--- config.mk ---
export PLATFORM = asap7
export DESIGN_NAME = uart_tx_frame_ctrl
export DESIGN_NICKNAME = d
export VERILOG_FILES = /design/src/rtl/uart_tx_pkg.sv /design/src/rtl/uart_parity_calc.sv /design/src/rtl/uart_tx_frame_ctrl.sv
export SDC_FILE = /design/constraint.sdc
export NUM_CORES = 1
export LEC_CHECK = 0
export BUFFER_PORTS_ARGS = -buffer_cell BUFx2_ASAP7_75t_R
export CORE_ASPECT_RATIO = 0.7
export CORE_MARGIN = 1
export CORE_UTILIZATION = 30
export CORNER = BC
export CTS_BUF_LIST = BUFx4_ASAP7_75t_R BUFx8_ASAP7_75t_R
export CTS_CLUSTER_DIAMETER = 25
export DETAILED_ROUTE_END_ITERATION = 8
export HOLD_SLACK_MARGIN = 3.0
export SLEW_MARGIN = 20
export SYNTH_ARGS = -nofsm -noshare
export SYNTH_HDL_FRONTEND = slang
export SYNTH_SLANG_ARGS = --single-unit
--- constraint.sdc ---
# times in ps, capacitances in fF
create_clock -name CLK -period 250 [get_ports CLK]
set_input_delay 37.5 -clock CLK [delete_from_list [all_inputs] [get_ports CLK]]
set_output_delay 37.5 -clock CLK [all_outputs]
set_load 1 [all_outputs]
--- src/rtl/uart_tx_pkg.sv ---
// Shared definitions for the UART transmit path.
// Covers FSM state encodings, parity type codes and line levels.
package uart_tx_pkg;

    typedef enum logic [2:0] {
        IDLE   = 3'd0,
        START  = 3'd1,
        DATA   = 3'd2,
        PARITY = 3'd3,
        STOP   = 3'd4
    } state_t;

    localparam logic PAR_EVEN  = 1'b0;
    localparam logic PAR_ODD   = 1'b1;

    localparam logic START_BIT = 1'b0;
    localparam logic STOP_BIT  = 1'b1;

endpackage

--- src/rtl/uart_parity_calc.sv ---
// Combinational parity generator for one UART data word.
// Even parity makes the count of 1s over data plus parity even.
module uart_parity_calc
    import uart_tx_pkg::*;
#(
    parameter int DATA_WIDTH = 8
) (
    input  logic [DATA_WIDTH-1:0] data,
    input  logic                  par_typ,
    output logic                  par_bit
);

    assign par_bit = (^data) ^ (par_typ == PAR_ODD);

endmodule

--- src/rtl/uart_tx_frame_ctrl.sv ---
// UART TX frame controller: start bit, LSB-first data from the serializer,
// optional parity, then STOP_BITS stop bits. One bit per baud clock.
module uart_tx_frame_ctrl
    import uart_tx_pkg::*;
#(
    parameter int DATA_WIDTH = 8,
    parameter int STOP_BITS  = 1
) (
    input  logic                  CLK,
    input  logic                  RST,
    input  logic [DATA_WIDTH-1:0] P_DATA,
    input  logic                  Data_Valid,
    input  logic                  PAR_EN,
    input  logic                  PAR_TYP,
    input  logic                  ser_data,
    input  logic                  ser_done,
    output logic                  ser_en,
    output logic                  TX_OUT,
    output logic                  busy,
    output logic                  tx_err
);

    localparam int CNT_W  = $clog2(DATA_WIDTH + 1);
    localparam int STOP_W = $clog2(STOP_BITS + 1);

    state_t                state;
    state_t                state_next;
    logic [CNT_W-1:0]      data_cnt;
    logic [STOP_W-1:0]     stop_cnt;
    logic [DATA_WIDTH-1:0] data_latched;
    logic                  par_en_latched;
    logic                  par_typ_latched;
    logic                  par_bit;
    logic                  last_stop;
    logic                  can_accept;
    logic                  data_timeout;

    assign last_stop    = (state == STOP) && (stop_cnt == STOP_W'(STOP_BITS - 1));
    assign can_accept   = (state == IDLE) || last_stop;
    // DATA_WIDTH data cycles elapsed and the serializer never flagged its last bit.
    assign data_timeout = (state == DATA) && !ser_done &&
                          (data_cnt == CNT_W'(DATA_WIDTH - 1));

    uart_parity_calc #(
        .DATA_WIDTH (DATA_WIDTH)
    ) u_parity (
        .data    (data_latched),
        .par_typ (par_typ_latched),
        .par_bit (par_bit)
    );

    always_ff @(posedge CLK) begin
        if (RST) begin
            state <= IDLE;
        end else begin
            state <= state_next;
        end
    end

    always_comb begin
        state_next = state;
        case (state)
            IDLE:    if (ser_en) state_next = START;
            START:   state_next = DATA;
            DATA: begin
                if (ser_done) begin
                    state_next = par_en_latched ? PARITY : STOP;
                end else if (data_timeout) begin
                    state_next = STOP;
                end
            end
            PARITY:  state_next = STOP;
            STOP: begin
                if (last_stop) begin
                    state_next = ser_en ? START : IDLE;
                end
            end
            default: state_next = IDLE;
        endcase
    end

    always_comb begin
        ser_en = Data_Valid & can_accept & !RST;
        busy   = (state != IDLE);
        TX_OUT = STOP_BIT;
        case (state)
            START:   TX_OUT = START_BIT;
            DATA:    TX_OUT = ser_data;
            PARITY:  TX_OUT = par_bit;
            default: TX_OUT = STOP_BIT;
        endcase
    end

    // Counters and the per-frame latches; inputs only matter on the accept cycle.
    always_ff @(posedge CLK) begin
        if (RST) begin
            data_cnt        <= '0;
            stop_cnt        <= '0;
            tx_err          <= 1'b0;
            data_latched    <= '0;
            par_en_latched  <= 1'b0;
            par_typ_latched <= 1'b0;
        end else begin
            tx_err   <= data_timeout;
            data_cnt <= (state == DATA) ? data_cnt + CNT_W'(1) : '0;
            stop_cnt <= ((state == STOP) && !last_stop) ? stop_cnt + STOP_W'(1) : '0;
            if (ser_en) begin
                data_latched    <= P_DATA;
                par_en_latched  <= PAR_EN;
                par_typ_latched <= PAR_TYP;
            end
        end
    end

endmodule
==> impl_metrics.yaml, run 1 <==
synth:
  ys_top_cells_by_area: "DFFHQNx1 40%, OA21x2 8.9%, OAI21x1 8.5%"
  async_flop_share_pct: 0
  ys_top_cells_by_count: "19 x DFFHQNx1, 12 x OA21x2, 10 x OAI21x1"
  synth_fp_nets: 115
  avgSynthCellArea_sq_um: 0.137
  yosysSeqAreaShare_pct: 40.5
  synth_top_area_share_pct: 40.5
  syn_inst: 100
  yosysTopAreaCell: "DFFHQNx1"
  ys_types: 26
  synth-main-ff-cell: "DFFHQNx1"
  yosysWarnings: 1
  synth_area_sq_um: 13.7
  ys_ff_latch: 19
  synth_most_common_cell: "DFFHQNx1"
finish:
  multi_input_comb_area_sq_um: 7.10
  antenna_cells: 0
  final_net_count: 134
  fillers: 217
  final_util_pct: 37.2
  syn_to_final_growth_pct: 18.1
  seq_area_sq_um: 5.54
  drive_gt1_share_pct: 44.1
route:
  wirelength_um: 212
  remaining_drc_errors: 0
  wl_per_cell_um: 1.34
  first_pass_iters: 2
  drtAntennaViolNets: 0
  num_vias: 853
  drtIter0Drc: 23
  routed_via_density: 5.40
global_route:
  grt_pass1_wl_um: 352
  grt_max_degree: 15
  grt_overflow: 0
  grt_use_total_pct: 3.55
  grt_pass1_vias: 853
min_path:
  holdPathStages: 2
  hp-class: "in2reg"
clock_network:
  root_buffer: "BUFx4"
  htree_num_levels: 1
  cts_setup_buffers: 0
  clk_pin_slew_worst_paths_ps: 15
  clockBufferDepth: 2
  ctsResizeCount: 0
  hold_buffers: 0
  insertion_delay_ps: 37
  numCtsBuffers: 3
  clock_sinks: 19
  cts_tree: "done"
pwr:
  power.total_uw: 494
  power.leakage_uw: 0.00942
  p_per_area_nw_per_um2: 30600
  ir_drop_mv: 5.07
sta:
  drv_slew: 0
  rsz0062_at_grt: "false"
  clock-skew-final_ps: 1.44
  tightest_slew_ps: 56.0
  fin_crit_sh_pct: 95.1
  fmax_mhz: 4210
  setup_tns_ps: 0
  setup_violations: 0
  min_period_ps: 238
  hold_viol: 0
  slew_headroom_pct: 82.5
setup_path:
  critical_path_class: "reg2out"
  rr_worst_depth: 5
  crit_path_max_fanout: 8
  cp.arrival_ps: 200
  setup.worst_path.start_class: "flip-flop"
  required_ps: 213
  critPathCaptureType: "output pin"
  r2r_slack_ps: 67
placement:
  dpl.hpwl_um: 179
  port_buffers: 18
  gp_congestion: 0.470
die:
  initial_core_util_pct: 31.5
  die_x_um: 10.1
  io_pins: 19
  core_area_sq_um: 43.4
  rows: 20
  die_h_um: 7.65
  die-area_sq_um: 77.1
status:
  status: "finished clean"
run:
  cap_violations: 0
==> path summary, 6_finish.rpt <==
path | start | endpoint
hold reg to reg | data_latched[0] | data_latched[0]
setup / recovery | state[0] | TX_OUT
hold / removal | P_DATA[2] | data_latched[2]
setup reg to reg | state[1] | data_latched[1]
==> cell families (layout without fill, tap and decap cells) <==
| kind of cell | after synthesis | in the layout | share of synthesized area, % |
|---|---|---|---|
| compound gates | 30 | 30 | 23.3 |
| xor+xnor | 8 | 8 | 9.58 |
| buf+inv | 15 | 33 | 7.35 |
| flops | 19 | 19 | 40.5 |
| other cells | 1 | 1 | 0.319 |
| simple gates | 27 | 27 | 19.0 |
==> layer usage <==
layer	vias to the layer above	part of all wire, %	wire [um]	GRT usage, %
M1	367	-	-	-
M2	443	48	101	8.61
M3	32	40	84	5.82
M4	11	4.7	10	0.695
M5	0	6.6	14	2.53
M6	0	0	0	0
M7	-	0	0	0
==> power breakdown <==
| part | internal (uW) | leakage, uW | switching, uW | total [uW] |
|---|---|---|---|---|
| clock network | 38.2 | 0.000304 | 33.5 | 71.7 |
| logic | 132 | 0.00606 | 91.1 | 223 |
| registers | 165 | 0.00306 | 34.2 | 199 |
| total | 335 | 0.00942 | 159 | 494 |
==> layout make-up <==
type	instances	area share [%]
clock buffers	4	2.52
inverters	9	2.61
multi-input cells	65	43.9
flip-flops and latches	19	34.3
well taps	40	7.21
tie cells	1	0.271
repair buffers	20	9.20
==> state kept, by name, indices dropped and copies added (netlist names) <==
name,cells
data_cnt,4
data_latched,8
par_en_latched,1
par_typ_latched,1
state,3
stop_cnt,1
tx_err,1
==> worst max-delay path, stage by stage (launching register included) <==
cell and delay [ps]:
DFFHQNx1 57, INVx1 17, OR3x1 28, NAND2x1 12, NOR3x1 13, OR3x1 21
BUFx2 14
==> per-stage QoR <==
step	hold WS [ps]	setup slack, ps	area, sq um	instances
6_report	13.3	12.2	16.2	158
5_1_grt	12.5	5.47	16.2	158
4_1_cts	13.2	12.4	16.2	158
3_5_place_dp	48.1	54.6	15.8	154
3_3_place_gp	47.3	56.0	15.8	154
2_1_floorplan	40.6	76.3	13.7	100
==> layout by cell type (no fill, tap or decap), types with 3 or more instances in the layout <==
cell type	instances
AND2x2	6
AND3x1	5
AND4x1	4
AO21x1	5
BUFx2	18
BUFx4	4
DFFHQNx1	19
INVx1	8
NOR2x1	3
OA21x2	12
OAI21x1	10
XNOR2x2	4
Note: power is estimated with default switching activity, not from simulation.
==> run 2, diff against run 1 <==
- PLACE_DENSITY_LB_ADDON: unset -> 0.15
==> impl_metrics.yaml, run 2 (synthesis gave the netlist of run 1 again) <==
pwr:
  power_frac_seq_pct: 40.1
  p_int_uw: 337
  p_per_area_nw_per_um2: 30600
  swShare_pct: 32.1
  power.leakage_uw: 0.00953
  power.total_uw: 497
  p_sw_uw: 160
  p_clk_share_pct: 14.5
  ir_drop_mv: 4.84
  power_frac_comb_pct: 45.4
finish:
  largest_reg_flops: 8
  reg_top3: "data_latched: 8 flops, data_cnt: 4 flops, state: 3 flops"
  final_net_count: 134
  regMostFlops: "data_latched"
  fillers: 233
  final_cell_mix: "19 x DFFHQNx1, 18 x BUFx2, 12 x OA21x2, 10 x OAI21x1, 8 x INVx1"
  final_util_pct: 37.3
  drive_gt1_share_pct: 44.1
  syn_to_final_growth_pct: 18.5
  final_common_cell: "DFFHQNx1"
  antenna_cells: 0
die:
  die_h_um: 7.65
  core_area_sq_um: 43.4
  io_pins: 19
  rows: 20
  die_x_um: 10.1
  die-area_sq_um: 77.1
  initial_core_util_pct: 31.5
setup_path:
  crit_chain: "INVx1, OR3x1, NAND2x1, NOR3x1, OR3x1, BUFx2"
  critPathCaptureType: "output pin"
  cpPeakStageDelay_ps: 57
  r2r_slack_ps: 64
  crit_family: "simple AND/OR/NAND/NOR gates"
  critical_path_class: "reg2out"
  r2r_start: "state[1]"
  required_ps: 213
  rr_worst_depth: 5
  crit_path_max_fanout: 8
  setup.worst_path.start_class: "flip-flop"
  cp.arrival_ps: 199
  cp_num_buf_inv: 2
  reg2reg_to: "par_en_latched"
  cp_slowest_cell: "DFFHQNx1"
  worst_path_most_repeated_cell: "OR3x1"
clock_network:
  hold_buffers: 0
  root_buffer: "BUFx4"
  clock_sinks: 19
  insertion_delay_ps: 38
  cts_tree: "done"
  numCtsBuffers: 3
  ctsResizeCount: 0
  clk_pin_slew_worst_paths_ps: 16
  cts_setup_buffers: 0
  clockBufferDepth: 2
  htree_num_levels: 1
route:
  remaining_drc_errors: 0
  drtAntennaViolNets: 0
  routed_via_density: 5.46
  num_vias: 862
  wl_per_cell_um: 1.30
  wirelength_um: 206
  first_pass_iters: 2
  drtIter0Drc: 23
placement:
  port_buffers: 18
  dpl.hpwl_um: 174
  dp_slack_ps: 54.9
  gp_congestion: 0.500
global_route:
  grt_use_total_pct: 3.64
  grt_pass1_vias: 890
  grt_max_degree: 12
  grt_pass1_wl_um: 361
  grt_overflow: 0
sta:
  rsz0062_at_grt: "false"
  setup_tns_ps: 0
  tightest_slew_ps: 80.8
  fmax_mhz: 4230
  fin_crit_sh_pct: 94.6
  fin_ws_ps: 13.4
  slew_headroom_pct: 74.8
  drv_slew: 0
  clock-skew-final_ps: 1.52
  whs_ps: 13.1
  setup_violations: 0
  hold_viol: 0
  min_period_ps: 237
min_path:
  hp-class: "in2reg"
  min_from: "P_DATA[7]"
  holdPathStages: 2
  worstHoldEndpoint: "data_latched[7]"
status:
  status: "finished clean"
run:
  cap_violations: 0
## run 2: cell count changes in the layout (fill, tap and decap cells not counted)
cell,delta
BUFx3,-1
BUFx6f,+1
## run 2: power groups by stage
stage / Sequential (uW) / Clock [uW] / Combinational, uW
2_1_floorplan: 189 / 0 / 219
3_3_place_gp: 203 / 0 / 226
3_5_place_dp: 204 / 0 / 227
4_1_cts: 199 / 73.7 / 228
5_1_grt: 201 / 77.0 / 237
6_report: 199 / 72.1 / 226
## run 2: final cells by class
| class | count | area, sq um | share of cell area, % |
|---|---|---|---|
| multi-input combinational | 65 | 7.10 | 43.8 |
| tap | 40 | 1.17 | 7.19 |
| inverter | 9 | 0.423 | 2.61 |
| tie | 1 | 0.0437 | 0.270 |
| sequential | 19 | 5.54 | 34.1 |
| timing repair buffer | 20 | 1.55 | 9.52 |
| clock buffer | 4 | 0.408 | 2.52 |
## run 2: how the worst max path moves through the flow
stage | start | end | cells past startpoint
finish | state[0] | TX_OUT | 6
global route | state[0] | TX_OUT | 6
CTS | state[0] | TX_OUT | 6
detailed placement | state[0] | TX_OUT | 6
global placement | state[0] | TX_OUT | 6
floorplan | data_latched[3] | TX_OUT | 5
## run 2: per-stage QoR
stage               area (sq um)  cells
CTS                         16.2    158
global placement            15.8    154
floorplan                   13.7    100
detailed placement          15.8    154
finish                      16.2    158
global route                16.2    158
## run 2: worst reg2reg max path, stage delays in order, from the launching register on
cell,delay [ps]
DFFHQNx1,58
AND4x1,31
OAI21x1,32
BUFx6f,30
AND3x1,16
AO21x2,17
## run 2: layer usage
layer	vias up	global-route usage [%]	part of all wire [%]	wire [um]
M5	0	2.19	5.8	12
M6	0	0	0	0
M7	-	0	0	0
M4	12	1.34	7.3	15
M1	367	-	-	-
M3	33	5.78	37	76
M2	450	8.86	49	101
==> run 3, diff against run 2 <==
- clock period: 250 -> 220 ps (I/O delays scaled with it)
==> impl_metrics.yaml, run 3 (synthesis gave the netlist of run 1 again) <==
route:
  routed_via_density: 5.42
  num_vias: 884
  drtIter0Drc: 10
  wl_per_cell_um: 1.29
  drtAntennaViolNets: 0
  wirelength_um: 211
  remaining_drc_errors: 0
  first_pass_iters: 2
setup_path:
  cp.arrival_ps: 192
  setup.worst_path.start_class: "flip-flop"
  critical_path_class: "reg2out"
  cpPeakStageDelay_ps: 42
  worst_path_most_repeated_cell: "XNOR2x1"
  critPathCaptureType: "output pin"
  rr_worst_depth: 5
  crit_chain: "XNOR2x2, XNOR2x1, XNOR2x1, AND4x1, OR3x1, BUFx3"
  crit_path_max_fanout: 2
  required_ps: 187
  cp_slowest_cell: "DFFHQNx1"
clock_network:
  hold_buffers: 0
  numCtsBuffers: 3
  cts_tree: "done"
  root_buffer: "BUFx4"
  clockBufferDepth: 2
  clock_sinks: 19
  clk_pin_slew_worst_paths_ps: 16
  insertion_delay_ps: 38
  htree_num_levels: 1
finish:
  reg_top3: "data_latched: 8 flops, data_cnt: 4 flops, state: 3 flops"
  drive_gt1_share_pct: 47.2
  final_common_cell: "DFFHQNx1"
  final_cell_mix: "18 x DFFHQNx1, 17 x BUFx2, 12 x OA21x2, 10 x OAI21x1, 8 x INVx1"
  final_net_count: 139
  syn_to_final_growth_pct: 21.9
  final_cells: 163
  antenna_cells: 0
  largest_reg_flops: 8
  final_util_pct: 38.4
  regMostFlops: "data_latched"
pwr:
  power.total_uw: 585
  power.leakage_uw: 0.0101
  p_per_area_nw_per_um2: 35000
  ir_drop_mv: 6.15
placement:
  port_buffers: 18
  gp_congestion: 0.509
  placed_cells: 155
  dpl.hpwl_um: 170
global_route:
  grt_use_total_pct: 3.64
  grt_pass1_wl_um: 349
  grt_max_degree: 15
  grt_overflow: 0
  grt_pass1_vias: 830
sta:
  fin_crit_sh_pct: 102
  fmax_mhz: 4440
  hold_viol: 0
  clock-skew-final_ps: 1.77
  fin_ws_ps: -5.15
  setup_tns_ps: -5.15
  setup_violations: 1
  min_period_ps: 225
  whs_ps: 7.87
  slew_headroom_pct: 80.9
  rsz0062_at_grt: "true"
  drv_slew: 0
  tightest_slew_ps: 61.1
min_path:
  holdPathStages: 2
  hp-class: "in2reg"
die:
  rows: 20
  die-area_sq_um: 77.1
  core_area_sq_um: 43.4
  die_h_um: 7.65
  io_pins: 19
  initial_core_util_pct: 31.5
  die_x_um: 10.1
status:
  violations: "negative setup slack"
  status: "finished with violations"
run:
  cap_violations: 0
## run 3: through the flow
stage | setup WS (ps) | area (sq um)
finish | -5.15 | 16.7
detailed placement | 34.7 | 15.9
floorplan | 50.8 | 13.7
global route | -10.7 | 16.7
CTS | -4.27 | 16.7
global placement | 34.8 | 15.9
## run 3: what timing repair did
action | 4_1_cts | 5_1_grt
pin swaps | 1 | 1
setup endpoints to repair | 1 | 2
resized for setup | 1 | 1
setup buffers | 4 | 0
## run 3: metal layers
layer	vias up	track usage, %	wire [um]
M1	377	-	-
M2	446	8.94	101
M3	49	5.44	76
M4	12	1.92	20
M5	0	1.91	12
M6	0	0	0
M7	-	0	0
## run 3: report_power, final
group / leakage, uW / switching (uW) / internal [uW] / total, uW
clock: 0.000304 / 39.9 / 43.5 / 83.4
sequential: 0.00310 / 32.8 / 188 / 221
combinational: 0.00668 / 114 / 167 / 280
total: 0.0101 / 186 / 398 / 585
## run 3: worst max-delay path: cells and delay by family (launching register included)
kind,cells,cell delay (ps)
xor gates and xnor gates,3,65
DFF,1,42
and+or+nand+nor,2,33
buffers and inverters,1,13
## run 3: area by class of cell
class                      count  area [sq um]
inverter                       9         0.423
clock buffer                   4         0.408
tap                           40          1.17
multi-input combinational     65          7.10
timing repair buffer          25          2.00
fill                         219          26.8
sequential                    19          5.55
tie                            1        0.0437
## run 3: worst paths after layout
check | startpoint | to | slack [ps]
min | P_DATA[2] | data_latched[2] | 8
min reg2reg | data_latched[0] | data_latched[0] | 48
max | data_latched[4] | TX_OUT | -5
max reg2reg | state[1] | data_latched[3] | 49
